[config.mk]
export PLATFORM = ihp-sg13g2
export DESIGN_NAME = alu_pwr_seq_flat
export DESIGN_NICKNAME = d
export VERILOG_FILES = /design/src/rtl/alu_pwr_seq_if.sv /design/src/rtl/alu_pwr_seq.sv /design/src/flat_wrapper.sv
export SDC_FILE = /design/constraint.sdc
export NUM_CORES = 1
export LEC_CHECK = 0
export BUFFER_PORTS_ARGS = -buffer_cell sg13g2_buf_2
export CORE_MARGIN = 20
export CORE_UTILIZATION = 40
export CTS_CLUSTER_SIZE = 5
export DETAILED_ROUTE_END_ITERATION = 7
export PLACE_DENSITY = 0.64
export SLEW_MARGIN = 15
export SYNTH_ARGS = -nofsm -noshare
export SYNTH_HDL_FRONTEND = slang
export SYNTH_SLANG_ARGS = --single-unit
[constraint.sdc]
create_clock -name clk -period 1.3 [get_ports clk]
set_input_delay 0.195 -clock clk [delete_from_list [all_inputs] [get_ports clk]]
set_output_delay 0.195 -clock clk [all_outputs]
set_load 0.05 [all_outputs]
[src/rtl/alu_pwr_seq_if.sv]
// Control/status bundle between an ALU power requester and the sequencer.
// master: the requesting side (drives requests and ALU activity, observes status).
// slave:  the sequencer (alu_pwr_seq).
interface alu_pwr_seq_if;
    logic       pwr_req;
    logic       auto_off_en;
    logic       start_in;
    logic       alu_busy;
    logic       alu_pwr_en;
    logic       iso_en;
    logic       alu_rst_n;
    logic       alu_ready;
    logic [2:0] pwr_state;

    modport master (
        output pwr_req, auto_off_en, start_in, alu_busy,
        input  alu_pwr_en, iso_en, alu_rst_n, alu_ready, pwr_state
    );

    modport slave (
        input  pwr_req, auto_off_en, start_in, alu_busy,
        output alu_pwr_en, iso_en, alu_rst_n, alu_ready, pwr_state
    );
endinterface

[src/rtl/alu_pwr_seq.sv]
// Power sequencer for the gated ALU domain.
// Ramp up: supply -> reset release -> isolation release. Ramp down in reverse,
// after the ALU has drained. Optional idle auto-off, woken again by start_in.
//
// state    | meaning
// ---------+-------------------------------------------------------------
// OFF      | domain unpowered, clamped, in reset
// RAMP_UP  | supply on, waiting RAMP_CYCLES for the rail to settle
// RST_REL  | reset released, outputs still clamped for ISO_SETUP cycles
// ON       | domain usable, idle timer running
// DRAIN    | no new work accepted, waiting for alu_busy to fall
// ISOLATE  | outputs clamped, reset still released for ISO_SETUP cycles
// RAMP_DN  | reset asserted, supply off, waiting RAMP_CYCLES
module alu_pwr_seq #(
    parameter int RAMP_CYCLES  = 4,
    parameter int ISO_SETUP    = 2,
    parameter int IDLE_TIMEOUT = 16,
    parameter int CNT_W        = 8
) (
    input  logic           clk,
    input  logic           rst_n,
    alu_pwr_seq_if.slave   bus
);

    localparam logic [CNT_W-1:0] RAMP_LD   = CNT_W'(RAMP_CYCLES - 1);
    localparam logic [CNT_W-1:0] ISO_LD    = CNT_W'(ISO_SETUP - 1);
    localparam logic [CNT_W-1:0] IDLE_LAST = CNT_W'(IDLE_TIMEOUT - 1);
    localparam logic [CNT_W-1:0] IDLE_MAX  = CNT_W'(IDLE_TIMEOUT);

    typedef enum logic [2:0] {
        ST_OFF     = 3'd0,
        ST_RAMP_UP = 3'd1,
        ST_RST_REL = 3'd2,
        ST_ON      = 3'd3,
        ST_DRAIN   = 3'd4,
        ST_ISOLATE = 3'd5,
        ST_RAMP_DN = 3'd6
    } state_t;

    state_t           state;
    state_t           state_nxt;
    logic [CNT_W-1:0] dwell_cnt;
    logic [CNT_W-1:0] idle_cnt;
    logic             auto_off_flag;
    logic             idle_cyc;
    logic             idle_timeout;
    logic             dwell_done;
    logic             pwr_en_q;
    logic             iso_q;
    logic             rst_n_q;
    logic             ready_q;

    // Output pattern {pwr_en, iso, rst_n, ready} for each state.
    function automatic logic [3:0] out_decode(input state_t s);
        case (s)
            ST_OFF:     out_decode = 4'b0100;
            ST_RAMP_UP: out_decode = 4'b1100;
            ST_RST_REL: out_decode = 4'b1110;
            ST_ON:      out_decode = 4'b1011;
            ST_DRAIN:   out_decode = 4'b1010;
            ST_ISOLATE: out_decode = 4'b1110;
            ST_RAMP_DN: out_decode = 4'b0100;
            default:    out_decode = 4'b0100;
        endcase
    endfunction

    // Dwell value loaded on entry so the state is held exactly N cycles.
    function automatic logic [CNT_W-1:0] dwell_load(input state_t s);
        case (s)
            ST_RAMP_UP, ST_RAMP_DN: dwell_load = RAMP_LD;
            ST_RST_REL, ST_ISOLATE: dwell_load = ISO_LD;
            default:                dwell_load = '0;
        endcase
    endfunction

    assign idle_cyc     = !bus.alu_busy && !bus.start_in;
    assign dwell_done   = (dwell_cnt == '0);
    // Saturated counts (auto-off enabled late) still count as timed out.
    assign idle_timeout = (state == ST_ON) && idle_cyc && bus.auto_off_en
                          && (idle_cnt >= IDLE_LAST);

    // Next-state selection; timed states never abort mid-sequence.
    always_comb begin
        state_nxt = state;
        case (state)
            ST_OFF:
                if (bus.pwr_req && (!auto_off_flag || bus.start_in))
                    state_nxt = ST_RAMP_UP;
            ST_RAMP_UP:
                if (dwell_done) state_nxt = ST_RST_REL;
            ST_RST_REL:
                if (dwell_done) state_nxt = ST_ON;
            ST_ON:
                if (!bus.pwr_req || idle_timeout) state_nxt = ST_DRAIN;
            ST_DRAIN:
                if (!bus.alu_busy) state_nxt = ST_ISOLATE;
            ST_ISOLATE:
                if (dwell_done) state_nxt = ST_RAMP_DN;
            ST_RAMP_DN:
                if (dwell_done) state_nxt = ST_OFF;
            default:
                state_nxt = ST_OFF;
        endcase
    end

    // State, counters, auto-off flag and registered outputs.
    always_ff @(posedge clk or negedge rst_n) begin
        if (!rst_n) begin
            state         <= ST_OFF;
            dwell_cnt     <= '0;
            idle_cnt      <= '0;
            auto_off_flag <= 1'b0;
            pwr_en_q      <= 1'b0;
            iso_q         <= 1'b1;
            rst_n_q       <= 1'b0;
            ready_q       <= 1'b0;
        end else begin
            state <= state_nxt;
            {pwr_en_q, iso_q, rst_n_q, ready_q} <= out_decode(state_nxt);

            if (state_nxt != state)
                dwell_cnt <= dwell_load(state_nxt);
            else if (!dwell_done)
                dwell_cnt <= dwell_cnt - 1'b1;

            if (state != ST_ON || !idle_cyc)
                idle_cnt <= '0;
            else if (idle_cnt < IDLE_MAX)
                idle_cnt <= idle_cnt + 1'b1;

            if (!bus.pwr_req || bus.start_in)
                auto_off_flag <= 1'b0;
            else if (idle_timeout)
                auto_off_flag <= 1'b1;
        end
    end

    assign bus.alu_pwr_en = pwr_en_q;
    assign bus.iso_en     = iso_q;
    assign bus.alu_rst_n  = rst_n_q;
    assign bus.alu_ready  = ready_q;
    assign bus.pwr_state  = state;

endmodule

[src/flat_wrapper.sv]
// flat-port wrapper written by rule: the top's interface ports become plain ports
module alu_pwr_seq_flat 
#(
    parameter int RAMP_CYCLES  = 4,
    parameter int ISO_SETUP    = 2,
    parameter int IDLE_TIMEOUT = 16,
    parameter int CNT_W        = 8
)
  (clk, rst_n, bus_pwr_req, bus_auto_off_en, bus_start_in, bus_alu_busy, bus_alu_pwr_en, bus_iso_en, bus_alu_rst_n, bus_alu_ready, bus_pwr_state);
  alu_pwr_seq_if bus_i ();
  input  logic clk;
  input  logic rst_n;
  input wire logic [$bits(bus_i.pwr_req)-1:0] bus_pwr_req;
  input wire logic [$bits(bus_i.auto_off_en)-1:0] bus_auto_off_en;
  input wire logic [$bits(bus_i.start_in)-1:0] bus_start_in;
  input wire logic [$bits(bus_i.alu_busy)-1:0] bus_alu_busy;
  output wire logic [$bits(bus_i.alu_pwr_en)-1:0] bus_alu_pwr_en;
  output wire logic [$bits(bus_i.iso_en)-1:0] bus_iso_en;
  output wire logic [$bits(bus_i.alu_rst_n)-1:0] bus_alu_rst_n;
  output wire logic [$bits(bus_i.alu_ready)-1:0] bus_alu_ready;
  output wire logic [$bits(bus_i.pwr_state)-1:0] bus_pwr_state;
  assign bus_i.pwr_req = bus_pwr_req;
  assign bus_i.auto_off_en = bus_auto_off_en;
  assign bus_i.start_in = bus_start_in;
  assign bus_i.alu_busy = bus_alu_busy;
  assign bus_alu_pwr_en = bus_i.alu_pwr_en;
  assign bus_iso_en = bus_i.iso_en;
  assign bus_alu_rst_n = bus_i.alu_rst_n;
  assign bus_alu_ready = bus_i.alu_ready;
  assign bus_pwr_state = bus_i.pwr_state;
  alu_pwr_seq #(.RAMP_CYCLES(RAMP_CYCLES), .ISO_SETUP(ISO_SETUP), .IDLE_TIMEOUT(IDLE_TIMEOUT), .CNT_W(CNT_W)) u_core (.clk(clk), .rst_n(rst_n), .bus(bus_i));
endmodule
Word level (Yosys, flattened, before mapping)
Index checks and enable logic that the tools add are counted.

$add $sub $neg: 2. Order comparisons: 2. Equality and inequality tests: 15. Mux-type cells: 16. Reductions and logical operators: 20.

Operator list (count): $mux W8 (4); $mux W3 (7); $pmux W3 S7 (1); $eq A3 B3 Y1 const B (6); $pmux W4 S4 (1); $eq A3 B2 Y1 const B (4); $add A8 B1 Y8 const B (1); $ge A8 B4 Y1 const B (1); $logic_not A8 Y1 (1); $lt A8 B5 Y1 const B (1); $sub A8 B1 Y8 const B (1); $eq A3 B1 Y1 const B (2); $logic_and A1 B1 Y1 (5); $logic_not A1 Y1 (5); $logic_or A1 B1 Y1 (4); $pmux W2 S2 (1); $reduce_bool A2 Y1 (2); $reduce_or A2 Y1 (2); $logic_not A3 Y1 (1); $ne A3 B2 Y1 const B (1); $ne A3 B3 Y1 (1); $mux W1 (2); $ne A2 B2 Y1 const B (1).

Register bits after elaboration: 24. Input port bits: 6. Output and inout port bits: 7. Logic and storage cells: 63.

Depth between registers and ports, before layout
Depth after elaboration: 12. Gate-level depth with buffers: 7. Depth with buffers taken out: 5.

Least setup slack after synthesis
No wires, ideal clock.

Path type: reg-to-reg. Start point: register u_core.state[0], in the netlist u_core.bus.pwr_state[0]. End point: register u_core.dwell_cnt[0]. Library setup time: 0.125 ns. Data arrival time: 1.130 ns. Required time: 1.175 ns. Path slack: 0.046 ns. Stages on the path, launching flop included: 8. Buffers on the path: 2. Period minus slack after synthesis: 1.254 ns. Cells stage by stage: dfrbpq_1 -> buf_8 -> nand2_1 -> or4_1 -> buf_1 -> o21ai_1 -> a21o_1 -> a22oi_1.

Word-level cells in the longest chain between the ends: 11. Elaborated cells between the ends (all ways): 29. Those cells by class: eq/ne: 12; mux: 10; reduce/logical: 7.

RTL lines: start, declared (line alu_pwr_seq.sv:40) `state_t state;`; start signal, assigned (line alu_pwr_seq.sv:118) `state <= state_nxt;`; $eq A3 B2 Y1 (line alu_pwr_seq.sv:79, alu_pwr_seq.sv:85); $logic_and A1 B1 Y1 (2 in a row) (line alu_pwr_seq.sv:79) `assign idle_timeout = (state == ST_ON) && idle_cyc && bus.auto_off_en`; $logic_and A1 B1 Y1 (line alu_pwr_seq.sv:80) `&& (idle_cnt >= IDLE_LAST);`; $logic_or A1 B1 Y1 (line alu_pwr_seq.sv:94) `if (!bus.pwr_req || idle_timeout) state_nxt = ST_DRAIN;`; $mux W3 (line alu_pwr_seq.sv:94); $pmux W3 S7 (line alu_pwr_seq.sv:85) `case (state)`; $eq A3 B2 Y1, or another cell as far along (line alu_pwr_seq.sv:69) `case (s)`; $reduce_or A2 Y1 (on tied branches); $pmux W2 S2 (line alu_pwr_seq.sv:69); $mux W8 (line alu_pwr_seq.sv:121) `if (state_nxt != state)`; end signal, assigned (line alu_pwr_seq.sv:122) `dwell_cnt <= dwell_load(state_nxt);`; end signal, assigned (line alu_pwr_seq.sv:124) `dwell_cnt <= dwell_cnt - 1'b1;`; end, declared (line alu_pwr_seq.sv:42) `logic [CNT_W-1:0] dwell_cnt;`.

Parallel ways exist; a longest one is shown, timed or not. A chain may end at the register's enable or synchronous reset.

Final worst setup path
Start point: register u_core.dwell_cnt[0]. End point: register u_core.dwell_cnt[5].

Word-level cells in the longest chain between the ends: 5. Elaborated cells between the ends (all ways): 11. Those cells by class: add/sub: 1; eq/ne: 2; mux: 7; reduce/logical: 1.

RTL lines: $logic_not A8 Y1 (line alu_pwr_seq.sv:77) `assign dwell_done = (dwell_cnt == '0);`; $mux W3 (on tied branches); $pmux W3 S7 (line alu_pwr_seq.sv:85); $ne A3 B3 Y1 (line alu_pwr_seq.sv:121); $ne A2 B2 Y1 (no source line) or $mux W8 (tied branches).

Parallel ways exist; a longest one is shown, timed or not. The select of a mux whose other input is x is not followed.

==> results.cfg <==
[logic_synthesis]
ys_types = 28
yosys_warnings = 1
syn_avg_cell_area_um2 = 16.9
synth_top_area_cell = dfrbpq_1
syn_nets = 138
ys_seq_elements = 24
netlist_area_um2 = 2230
synth_cells = 132
synth_top_area_share_pct = 52.6
synth_area_leaders = dfrbpq_1 (53%), nor2_1 (5.5%), o21ai_1 (4.5%), nor4_2 (3.9%), a21oi_1 (3.7%)
yosysSeqAreaShare_pct = 52.6

[floorplanning]
tapCellCount = 0
num_io_pins = 13
die_area_um2 = 13200
chipHeight_um = 115
initial_utilization_pct = 41.8
rows = 19
coreArea_um2 = 5340
die_w_um = 115

[sta]
max_freq_mhz = 853
drv_fanout = 0
whs_ns = 0.153
maxSlewHeadroom_pct = 91.3
finalHoldViolCount = 0
slew_violations = 0
layout_min_cycle_time_ns = 1.17
skew_ns = 0.00355
worstMarginPinSlew_ns = 0.218
rsz0062_at_grt = no
tns_ns = 0
setup_viol = 0
period_share_pct = 90.2

[final_layout]
multi_input_area_um2 = 973
final_util_pct = 46.4
layout_common_cells = dfrbpq_1 (24), nor2_1 (17), buf_1 (14)
register_area_um2 = 1180
area_delta_synth_final_pct = 11.0
nFillCells = 323
nets = 168
n_antenna_cell = 0
drive_gt1_share_pct = 14.4
layout_commonest_cell = dfrbpq_1

[cts]
cts_resized = 0
clk_path_buf_depth = 2
insertion_delay_ns = 0.19
cts_tree = built
cts-htree-levels = 2
clkTransAtPathRegs_ns = 0.04
root_buffer = buf_4
cts.sinks = 24
cts_made_buffers = 5

[route]
drc_errors = 0
wl_metal2_mm = 1.78
viasPerCell = 6.14
metal3_length_mm = 1.71
routedWlPerCell_um = 21.9
drt_iter0_drc = 36
vias = 983
metal4_length_um = 9
routed_wl_mm = 3.51
ant_nets = 0
drt_pre_antenna_iters = 3

[critical_path]
worst-r2r-setup-slack_ns = 0.13
r2r_start = u_core.dwell_cnt[0]
cp-start-kind = flip-flop
worstSetupEndpointType = flip-flop
crit_path_start = u_core.dwell_cnt[0]
reg2reg_depth = 6
cp_data_required_time_ns = 1.38
worst-setup-path-type = reg -> reg
cp_max_fo = 6
worstPathArrival_ns = 1.25

[hold_path]
min_path_cells = 2
hp-start = bus_start_in
hold_class = in -> reg

[pwr]
p_per_area_nw_per_um2 = 965
power.leakage_nw = 188
vdd_drop_max_v = 0.00541

[job]
cap_violations = 0

[place]
gp_congestion = 0.484
hpwlAfterDp_mm = 2.76
io_buffers = 12

[run_status]
outcome = finished, final reports clean

[global_route]
grt_pass1_vias = 1031
grt_use_total_pct = 4.06
grt_pass1_wl_mm = 5.77
overflow = 0
grt_max_degree = 9
antenna_found_initial = 0
[state kept, by name (all words and copies together), names as in the netlist]
signal                 count
u_core.idle_cnt            8
u_core.bus.iso_en          1
u_core.auto_off_flag       1
u_core.bus.alu_rst_n       1
u_core.bus.alu_ready       1
u_core.dwell_cnt           8
u_core.bus.alu_pwr_en      1
u_core.bus.pwr_state       3
[worst max-delay path, cell delays in order (launching register included)]
cell      delay (ns)
dfrbpq_1        0.24
nor4_2          0.22
and2_1          0.17
o21ai_1         0.12
o21ai_1         0.15
buf_2           0.13
nor2_1          0.04
[power by group]
group | switching [mW] | internal [mW] | total (mW)
clock | 0.146 | 0.142 | 0.288
combinational | 0.495 | 0.318 | 0.813
sequential | 0.0871 | 1.20 | 1.29
total | 0.729 | 1.66 | 2.39
[synth_stat cells]
cell type	instances
dfrbpq_1	24
nor2_1	17
o21ai_1	11
a21oi_1	9
nand2_1	9
inv_1	7
nor2b_1	7
and2_1	5
nor3_1	5
nand2b_1	4
nor4_2	4
or2_1	4
xor2_1	3
a21o_1	2
a221oi_1	2
a22oi_1	2
buf_1	2
nand3_1	2
nand4_1	2
or3_1	2
xnor2_1	2
a21oi_2	1
and3_1	1
and4_1	1
buf_2	1
buf_8	1
mux2_1	1
or4_1	1
[layout make-up]
type	count	area share [%]
sequential	24	47.4
multi-input combinational	97	39.2
timing repair buffer	27	8.86
clock buffer	5	2.93
inverter	7	1.54
[per-stage QoR]
stage	instances	worst slack (ns)	power [mW]	instance area [um^2]
after detailed placement	153	0.0526	2.09	2390
after global placement	153	0.119	2.07	2390
after floorplan	132	0.0457	1.89	2230
final	160	0.127	2.39	2480
after CTS	158	0.0468	2.37	2460
after global routing	160	0.0370	2.52	2480
[per-layer routing]
metal   share of wire, %  track usage [%]  up-vias
Metal4              0.26                0        0
Metal1                 -                -      530
Metal5                 0                0        -
Metal2                51             9.45      449
Metal3                49             7.05        4
[path summary, 6_finish.rpt]
| check | to |
|---|---|
| min in group asynchronous | u_core.bus.pwr_state[0] |
| max | u_core.dwell_cnt[5] |
| min reg2reg | u_core.idle_cnt[5] |
| max reg2reg | u_core.dwell_cnt[5] |
| max in group asynchronous | u_core.dwell_cnt[4] |
| min | u_core.auto_off_flag |
[what timing repair did]
| item | in CTS | in global routing |
|---|---|---|
| setup buffers | 0 | 2 |
| hold endpoints to repair | 0 | 0 |
| endpoints found under the setup margin | 0 | 6 |
| hold buffers | 0 | 0 |
[cell families (layout without fill, tap and decap cells)]
logic type / count (synthesis) / in the layout / share of synthesized area, %
muxes: 1 / 1 / 0.812
buffers and inverters: 11 / 39 / 3.82
AOI/OAI and AO/OA: 27 / 27 / 12.2
DFF: 24 / 24 / 52.6
xor gates and xnor gates: 5 / 5 / 3.25
and+or+nand+nor: 64 / 64 / 27.3
No activity file was read; power rests on OpenSTA's default activity.
